### src/rtl/load_store_unit.sv
// load_store_unit: memory-stage access unit in front of a word-indexed data memory.
// Turns byte addresses plus access sizes into whole-word accesses. Loads are
// lane-selected, extended and registered. Byte and halfword stores run as a
// two-cycle read-modify-write. Misaligned or reserved-size requests are flagged
// through alignErr and never reach memory.
module load_store_unit #(
    parameter int ADDR_BITS = 8
) (
    input  logic        clk,
    input  logic        resetN,
    input  logic        reqValid,
    output logic        reqReady,
    input  logic        reqWrite,
    input  logic [1:0]  reqSize,
    input  logic        reqUnsigned,
    input  logic [31:0] reqAddr,
    input  logic [31:0] reqWrData,
    output logic [31:0] loadData,
    output logic        loadValid,
    output logic        alignErr,
    output logic [31:0] memAddress,
    output logic [31:0] memWrData,
    output logic        memWrite,
    output logic        memRead,
    input  logic [31:0] memReadData
);

    localparam logic [0:0] S_IDLE   = 1'b0;
    localparam logic [0:0] S_RMW_WR = 1'b1;

    localparam logic [1:0] SZ_BYTE = 2'b00;
    localparam logic [1:0] SZ_HALF = 2'b01;
    localparam logic [1:0] SZ_WORD = 2'b10;

    logic [0:0]           r_state;
    logic [31:0]          r_load_data;
    logic                 r_load_valid;
    logic                 r_align_err;
    logic [31:0]          r_merged;
    logic [ADDR_BITS-1:0] r_idx;

    logic [ADDR_BITS-1:0] w_word_idx;
    logic [1:0]           w_off;
    logic                 w_misaligned;
    logic                 w_accept;
    logic                 w_err;
    logic                 w_ok;
    logic                 w_load;
    logic                 w_store_word;
    logic                 w_store_sub;
    logic [7:0]           w_byte;
    logic [15:0]          w_half;
    logic [31:0]          w_load_ext;
    logic [31:0]          w_merged;
    logic                 w_unused;

    // Address split: bits above the word index are dropped, so addresses alias.
    assign w_word_idx = reqAddr[ADDR_BITS+1:2];
    assign w_off      = reqAddr[1:0];
    assign w_unused   = ^{1'b0, reqAddr[31:ADDR_BITS+2]};

    // Reserved size, odd halfword address or non-zero word offset is rejected.
    assign w_misaligned = (reqSize == 2'b11)
                       || ((reqSize == SZ_HALF) && w_off[0])
                       || ((reqSize == SZ_WORD) && (w_off != 2'b00));

    assign reqReady     = (r_state == S_IDLE);
    assign w_accept     = reqValid && reqReady;
    assign w_err        = w_accept && w_misaligned;
    assign w_ok         = w_accept && !w_misaligned;
    assign w_load       = w_ok && !reqWrite;
    assign w_store_word = w_ok && reqWrite && (reqSize == SZ_WORD);
    assign w_store_sub  = w_ok && reqWrite && (reqSize != SZ_WORD);

    // Memory side: the RMW write phase overrides whatever sits on the request port.
    assign memRead    = w_load || w_store_sub;
    assign memWrite   = (r_state == S_RMW_WR) || w_store_word;
    assign memWrData  = (r_state == S_RMW_WR) ? r_merged : reqWrData;
    assign memAddress = (r_state == S_RMW_WR)
                      ? {{(32-ADDR_BITS){1'b0}}, r_idx}
                      : {{(32-ADDR_BITS){1'b0}}, w_word_idx};

    // Little-endian lane selection for loads.
    assign w_byte = memReadData[{w_off, 3'b000} +: 8];
    assign w_half = w_off[1] ? memReadData[31:16] : memReadData[15:0];

    // Extend the selected lane according to size and signedness.
    always_comb begin
        w_load_ext = memReadData;
        case (reqSize)
            SZ_BYTE: w_load_ext = reqUnsigned ? {24'd0, w_byte} : {{24{w_byte[7]}}, w_byte};
            SZ_HALF: w_load_ext = reqUnsigned ? {16'd0, w_half} : {{16{w_half[15]}}, w_half};
            default: w_load_ext = memReadData;
        endcase
    end

    // Per-byte merge for sub-word stores: a lane takes new data when the
    // access covers it, otherwise keeps the word just read from memory.
    generate
        for (genvar gi = 0; gi < 4; gi++) begin : g_merge
            logic w_sel;
            logic [7:0] w_new;
            assign w_sel = (reqSize == SZ_BYTE) ? (w_off == 2'(gi))
                                                : (w_off[1] == ((gi / 2) != 0));
            assign w_new = ((reqSize == SZ_HALF) && ((gi % 2) != 0)) ? reqWrData[15:8]
                                                                     : reqWrData[7:0];
            assign w_merged[8*gi +: 8] = w_sel ? w_new : memReadData[8*gi +: 8];
        end
    endgenerate

    // State machine: only a sub-word store leaves IDLE, and only for one cycle.
    always_ff @(posedge clk or negedge resetN) begin
        if (!resetN) begin
            r_state <= S_IDLE;
        end else begin
            case (r_state)
                S_IDLE:   r_state <= w_store_sub ? S_RMW_WR : S_IDLE;
                S_RMW_WR: r_state <= S_IDLE;
                default:  r_state <= S_IDLE;
            endcase
        end
    end

    // Load result register holds its value between loads; strobes pulse once.
    always_ff @(posedge clk or negedge resetN) begin
        if (!resetN) begin
            r_load_data  <= 32'd0;
            r_load_valid <= 1'b0;
            r_align_err  <= 1'b0;
        end else begin
            if (w_load) begin
                r_load_data <= w_load_ext;
            end
            r_load_valid <= w_load;
            r_align_err  <= w_err;
        end
    end

    // Capture the merged word and its index for the RMW write phase.
    always_ff @(posedge clk or negedge resetN) begin
        if (!resetN) begin
            r_merged <= 32'd0;
            r_idx    <= '0;
        end else if (w_store_sub) begin
            r_merged <= w_merged;
            r_idx    <= w_word_idx;
        end
    end

    assign loadData  = r_load_data;
    assign loadValid = r_load_valid;
    assign alignErr  = r_align_err;

endmodule
### config.mk
export PLATFORM = asap7
export DESIGN_NAME = load_store_unit
export DESIGN_NICKNAME = d
export VERILOG_FILES = /design/src/rtl/load_store_unit.sv
export SDC_FILE = /design/constraint.sdc
export NUM_CORES = 1
export LEC_CHECK = 0
export ABC_CLOCK_PERIOD_IN_PS = 230
export BUFFER_PORTS_ARGS = -buffer_cell BUFx2_ASAP7_75t_R
export CAP_MARGIN = 30
export CORE_MARGIN = 2
export CORE_UTILIZATION = 50
export CORNER = BC
export CTS_CLUSTER_SIZE = 28
export DETAILED_ROUTE_END_ITERATION = 7
export GPL_TIMING_DRIVEN = 0
export PLACE_DENSITY = 0.8
export SLEW_MARGIN = 20
export SYNTH_ARGS = -nofsm -noshare
export SYNTH_HDL_FRONTEND = slang
export SYNTH_SLANG_ARGS = --single-unit
export TNS_END_PERCENT = 1
### constraint.sdc
# times in ps, capacitances in fF
create_clock -name clk -period 230 [get_ports clk]
set_input_delay 34.5 -clock clk [delete_from_list [all_inputs] [get_ports clk]]
set_output_delay 34.5 -clock clk [all_outputs]
set_load 1 [all_outputs]
# Yosys cells after proc, flatten, opt, wreduce, memory -nomap -nowiden
# Cells that the tools add are included.
[word_totals]
input_bits = 103
out_inout_bits = 101
regBits = 75
wordCells = 51
[op_classes]
n_mux = 17
eq_ne = 7
bitwise_logic = 2
n_reduce_logical = 18
shift = 1
[op_table]
columns = ["op", "count"]
rows = [
  ["$mux W32", 3],
  ["$pmux W32 S2", 1],
  ["$mux W8", 6],
  ["$shiftx A32 B6 Y8", 1],
  ["$mux W16", 1],
  ["$logic_and A1 B1 Y1", 9],
  ["$eq A2 B2 Y1 const B", 4],
  ["$mux W1", 5],
  ["$eq A2 B1 Y1 const B", 2],
  ["$logic_not A2 Y1", 2],
  ["$logic_or A1 B1 Y1", 4],
  ["$logic_not A1 Y1", 2],
  ["$ne A2 B2 Y1 const B", 1],
  ["$not A1 Y1", 2],
  ["$pmux W1 S2", 1],
  ["$reduce_bool A2 Y1", 1],
]

# Longest topological paths before layout
[depth]
ltp_word = 10
depth_mapped = 10
ltp_nobuf = 6

# Worst setup path before layout
# Ideal clock, no wire load.
[synth_path]
kind = "in2out"
from = "input reqSize[1]"
to = "output memRead"
path_buffers = 3
required_ps = 195.5
t_arrival_ps = 177.9
slack_ps = 17.6
stages = 7
cell_sequence = "BUFx6f > OR2x2 > OA21x2 > OR3x2 > BUFx2 > BUFx3 > NAND2x1"
[synth_via]
elab_chain_cells = 9
word_cells_on_any_way = 14
classes_between = "eq/ne: 4; reduce/logical: 10"
[synth_lines]
columns = ["item", "line", "rtl"]
rows = [
  ["start, declared", "14", "input logic [1:0] reqSize,"],
  ["$eq A2 B1 Y1", "64", "|| ((reqSize == SZ_HALF) && w_off[0])"],
  ["$logic_and A1 B1 Y1", "64", ""],
  ["$logic_or A1 B1 Y1", "64", ""],
  ["$logic_or A1 B1 Y1", "65", "|| ((reqSize == SZ_WORD) && (w_off != 2'b00));"],
  ["$logic_not A1 Y1", "70", "assign w_ok = w_accept && !w_misaligned;"],
  ["$logic_and A1 B1 Y1", "70", ""],
  ["$logic_and A1 B1 Y1 (2 in a row)", "73", "assign w_store_sub = w_ok && reqWrite && (reqSize != SZ_WORD);"],
  ["$logic_or A1 B1 Y1 (*)", "76", "assign memRead = w_load || w_store_sub;"],
  ["end, declared", "24", "output logic memRead,"],
]
# Mark *: on every way between the ends. The rest lies on a longest branch, timed or not.

# Final worst setup path
[layout_path]
from = "register r_state"
to = "output memRead"
[layout_via]
elab_chain_cells = 6
word_cells_on_any_way = 7
classes_between = "bitwise: 1; reduce/logical: 6"
[layout_lines]
columns = ["item", "line", "rtl"]
rows = [
  ["start, declared", "35", "logic [0:0] r_state;"],
  ["start signal, assigned", "117", "S_IDLE: r_state <= w_store_sub ? S_RMW_WR : S_IDLE;"],
  ["$not A1 Y1 (*)", "67", "assign reqReady = (r_state == S_IDLE);"],
  ["$logic_and A1 B1 Y1 (*)", "68", "assign w_accept = reqValid && reqReady;"],
  ["$logic_and A1 B1 Y1 (*)", "70", ""],
  ["$logic_and A1 B1 Y1 (2 in a row)", "73", ""],
  ["$logic_or A1 B1 Y1 (*)", "76", ""],
]
# Marks and branches as above.

==> impl_metrics.env <==
export IMPL_wl_m4_microns=333
export IMPL_die_area_sq_um=258.4
export IMPL_wire_per_inst_microns=2.200
export IMPL_crit_arrival_ps=194
export IMPL_worstReg2RegStart="r_state$_DFF_PN0_"
export IMPL_syn_inst=581
export IMPL_vias=6325
export IMPL_clk_pin_slew_ps=18
export IMPL_worst_pin_slew_ps=68.11
export IMPL_slew_violations=0
export IMPL_grt_pass1_wl_microns=3185
export IMPL_synthesis_area_sq_um=72.92
export IMPL_numPlacedInstances=923
export IMPL_cts_sinks=75
export IMPL_dr_pass1_iters=4
export IMPL_cp_required_ps=196
export IMPL_yosysTopAreaCell="DFFASRHQNx1"
export IMPL_final_setup_viol_count=0
export IMPL_htreeDepth=3
export IMPL_avgSynthCellArea_sq_um=0.1255
export IMPL_viasPerCell=6.602
export IMPL_cts_root_buf="BUFx4"
export IMPL_cts_tree="done"
export IMPL_hold_path_class="primary input to async pin"
export IMPL_p_leak_uw=0.05182
export IMPL_n_fill_cell=808
export IMPL_worstSetupPathType="flip-flop to output pin"
export IMPL_yosysSeqAreaShare_pct=38.99
export IMPL_finClkSkew_ps=2.244
export IMPL_track_usage_pct=9.531
export IMPL_io_pins=204
export IMPL_final_layout_size_suffix_gt1_share_pct=39.54
export IMPL_rsz0062_at_grt="yes"
export IMPL_row_count=44
export IMPL_busiest_layer="M2"
export IMPL_crit_start="r_state$_DFF_PN0_"
export IMPL_start_util_pct=51.20
export IMPL_place_congestion=0.6100
export IMPL_wl_microns=2108
export IMPL_maxCapViolCount=0
export IMPL_fp_dieH_microns=16.08
export IMPL_grt_m2_usage_pct=19.12
export IMPL_fmax_ghz=4.382
export IMPL_antennaDiodeCount=0
export IMPL_core_sq_um=142.4
export IMPL_crit_path_end_kind="output pin"
export IMPL_finalCritPeriodShare_pct=99.21
export IMPL_outcome="finished clean"
export IMPL_finalHoldViolCount=0
export IMPL_power_uw=1530
export IMPL_relSlewSlack_pct=78.72
export IMPL_dr_first_iter_drc_count=125
export IMPL_ys_async_sr_fraction_pct=100.0
export IMPL_wl_m3_microns=975
export IMPL_dp_hpwl_microns=1760
export IMPL_timing_reg2reg_setup_slack_ps=11
export IMPL_grt_overflow_total=0
export IMPL_ys_ff_latch=75
export IMPL_drtAntennaViolNets=0
export IMPL_grt_pass1_vias=5961
export IMPL_worst_setup_path_start_kind="flip-flop"
export IMPL_drc=0
export IMPL_powerDensity_nw_per_um2=16000
export IMPL_use_m4_pct=5.424
export IMPL_synth_top_flop_cell="DFFASRHQNx1"
export IMPL_port_buffer_count=155
export IMPL_cts_made_buffers=9
export IMPL_die_x_microns=16.08
export IMPL_post_route_min_period_ps=228.2
export IMPL_synthDistinctLibCells=29
export IMPL_clockBufferDepth=2
export IMPL_ys_top_cells_by_area="DFFASRHQNx1, AO21x1, NOR2x1"
export IMPL_clock_latency_ps=47
export IMPL_stdcell_count=958
export IMPL_grt_max_degree=35
export IMPL_ff2ff_path_depth=9
export IMPL_wl_m2_microns=677
export IMPL_final_nets=968
export IMPL_area_growth_pct=31.09
export IMPL_crit_fanout=6
export IMPL_r2r_end="r_merged[15]$_DFFE_PN0P_"
export IMPL_ys_warn_count=1
export IMPL_peakVddDrop_v=0.005007
export IMPL_synth_top_area_share_pct=38.99
export IMPL_m3_usage_pct=18.49
==> per-layer routing <==
layer	vias up	share of wire [%]
M7	-	0
M6	0	0
M5	0	5.8
M4	109	16
M3	558	46
M2	3282	32
M1	2376	-
==> worst max-delay path by stage <==
stage	to	slack (ps)
floorplan	memRead	18
global placement	memRead	-16
detailed placement	memRead	-18
CTS	memRead	-6
global route	memRead	-5
finish	memRead	2
==> layout make-up <==
class                      count  area (sq um)  area share [%]
tie                           99         4.330           4.530
clock inverter                 5        0.4228          0.4423
multi-input combinational    371         36.04           37.71
clock buffer                  11         1.327           1.388
inverter                      67         2.974           3.112
buffer                        63         5.715           5.979
tap                           88         2.566           2.685
sequential                    75         28.43           29.74
timing repair buffer         179         13.78           14.41
==> critical path, stage by stage (launching register included) <==
cell	delay (ps)
DFFASRHQNx1	52
AND3x1	21
INVx1	8
OR3x1	25
BUFx6f	17
NAND2x2	8
BUFx3	13
==> stage by stage <==
| step | hold slack [ps] | setup WS, ps | area [sq um] | TNS, ps | util [%] |
|---|---|---|---|---|---|
| 3_5_place_dp | 38.69 | -18.40 | 91.66 | -18.40 | 64.36 |
| 6_report | 0.08461 | 1.818 | 95.59 | 0 | 67.12 |
| 5_1_grt | 0.6055 | -5.214 | 95.59 | -5.517 | 67.12 |
| 3_3_place_gp | 38.29 | -15.67 | 91.02 | -15.67 | 63.91 |
| 4_1_cts | 0.7046 | -5.507 | 94.36 | -5.507 | 66.26 |
| 2_1_floorplan | 17.60 | 17.63 | 77.16 | 0 | - |
==> cells in the mapped netlist, drive strengths merged (7+ instances only) <==
| cell | instances |
|---|---|
| AOI21 | 23 |
| OA21 | 7 |
| AND2 | 31 |
| OA211 | 25 |
| AND3 | 28 |
| NOR2 | 59 |
| OR2 | 11 |
| NAND2 | 37 |
| AO22 | 7 |
| OR3 | 18 |
| INV | 67 |
| AOI22 | 20 |
| BUF | 66 |
| AO21 | 96 |
| DFFASRHQN | 75 |
==> cells by family (layout without fill, tap and decap cells) <==
family / after synthesis / in the layout / synth area share [%]
flip-flops: 75 / 75 / 38.99
buffers and inverters: 133 / 325 / 11.54
AND/OR/NAND/NOR: 186 / 186 / 22.60
other: 2 / 99 / 0.1200
AO/OA/AOI/OAI: 185 / 185 / 26.75
==> cell usage in the layout (no fill, tap or decap), types with 24 or more instances in the layout <==
cell type,synthesis,final
TIEHIx1,1,75
BUFx2,53,211
NAND2x1,37,36
INVx1,64,64
TIELOx1,1,24
DFFASRHQNx1,75,75
AND3x1,28,28
NOR2x1,59,59
OA211x2,25,25
AND2x2,31,31
AO21x1,96,96
==> flip-flops by register name, summed over array words and instances, names as in the netlist <==
register	cells
loadData	32
r_state	1
r_merged	32
r_idx	8
alignErr	1
loadValid	1
==> power breakdown <==
part           leakage, uW  switching [uW]  internal [uW]
combinational       0.0417             252            281
sequential         0.00875            85.1            570
clock              0.00138             186            155
==> repair_timing <==
action                     4_1_cts  5_1_grt
setup endpoints to repair       40       40
gates resized for setup         16        6
hold buffers                    10        0
hold endpoints to repair        18        0
cloned                           0        1
pin swaps                        1        2
setup buffers                    1       10
Note: power is estimated with default switching activity, not from simulation.
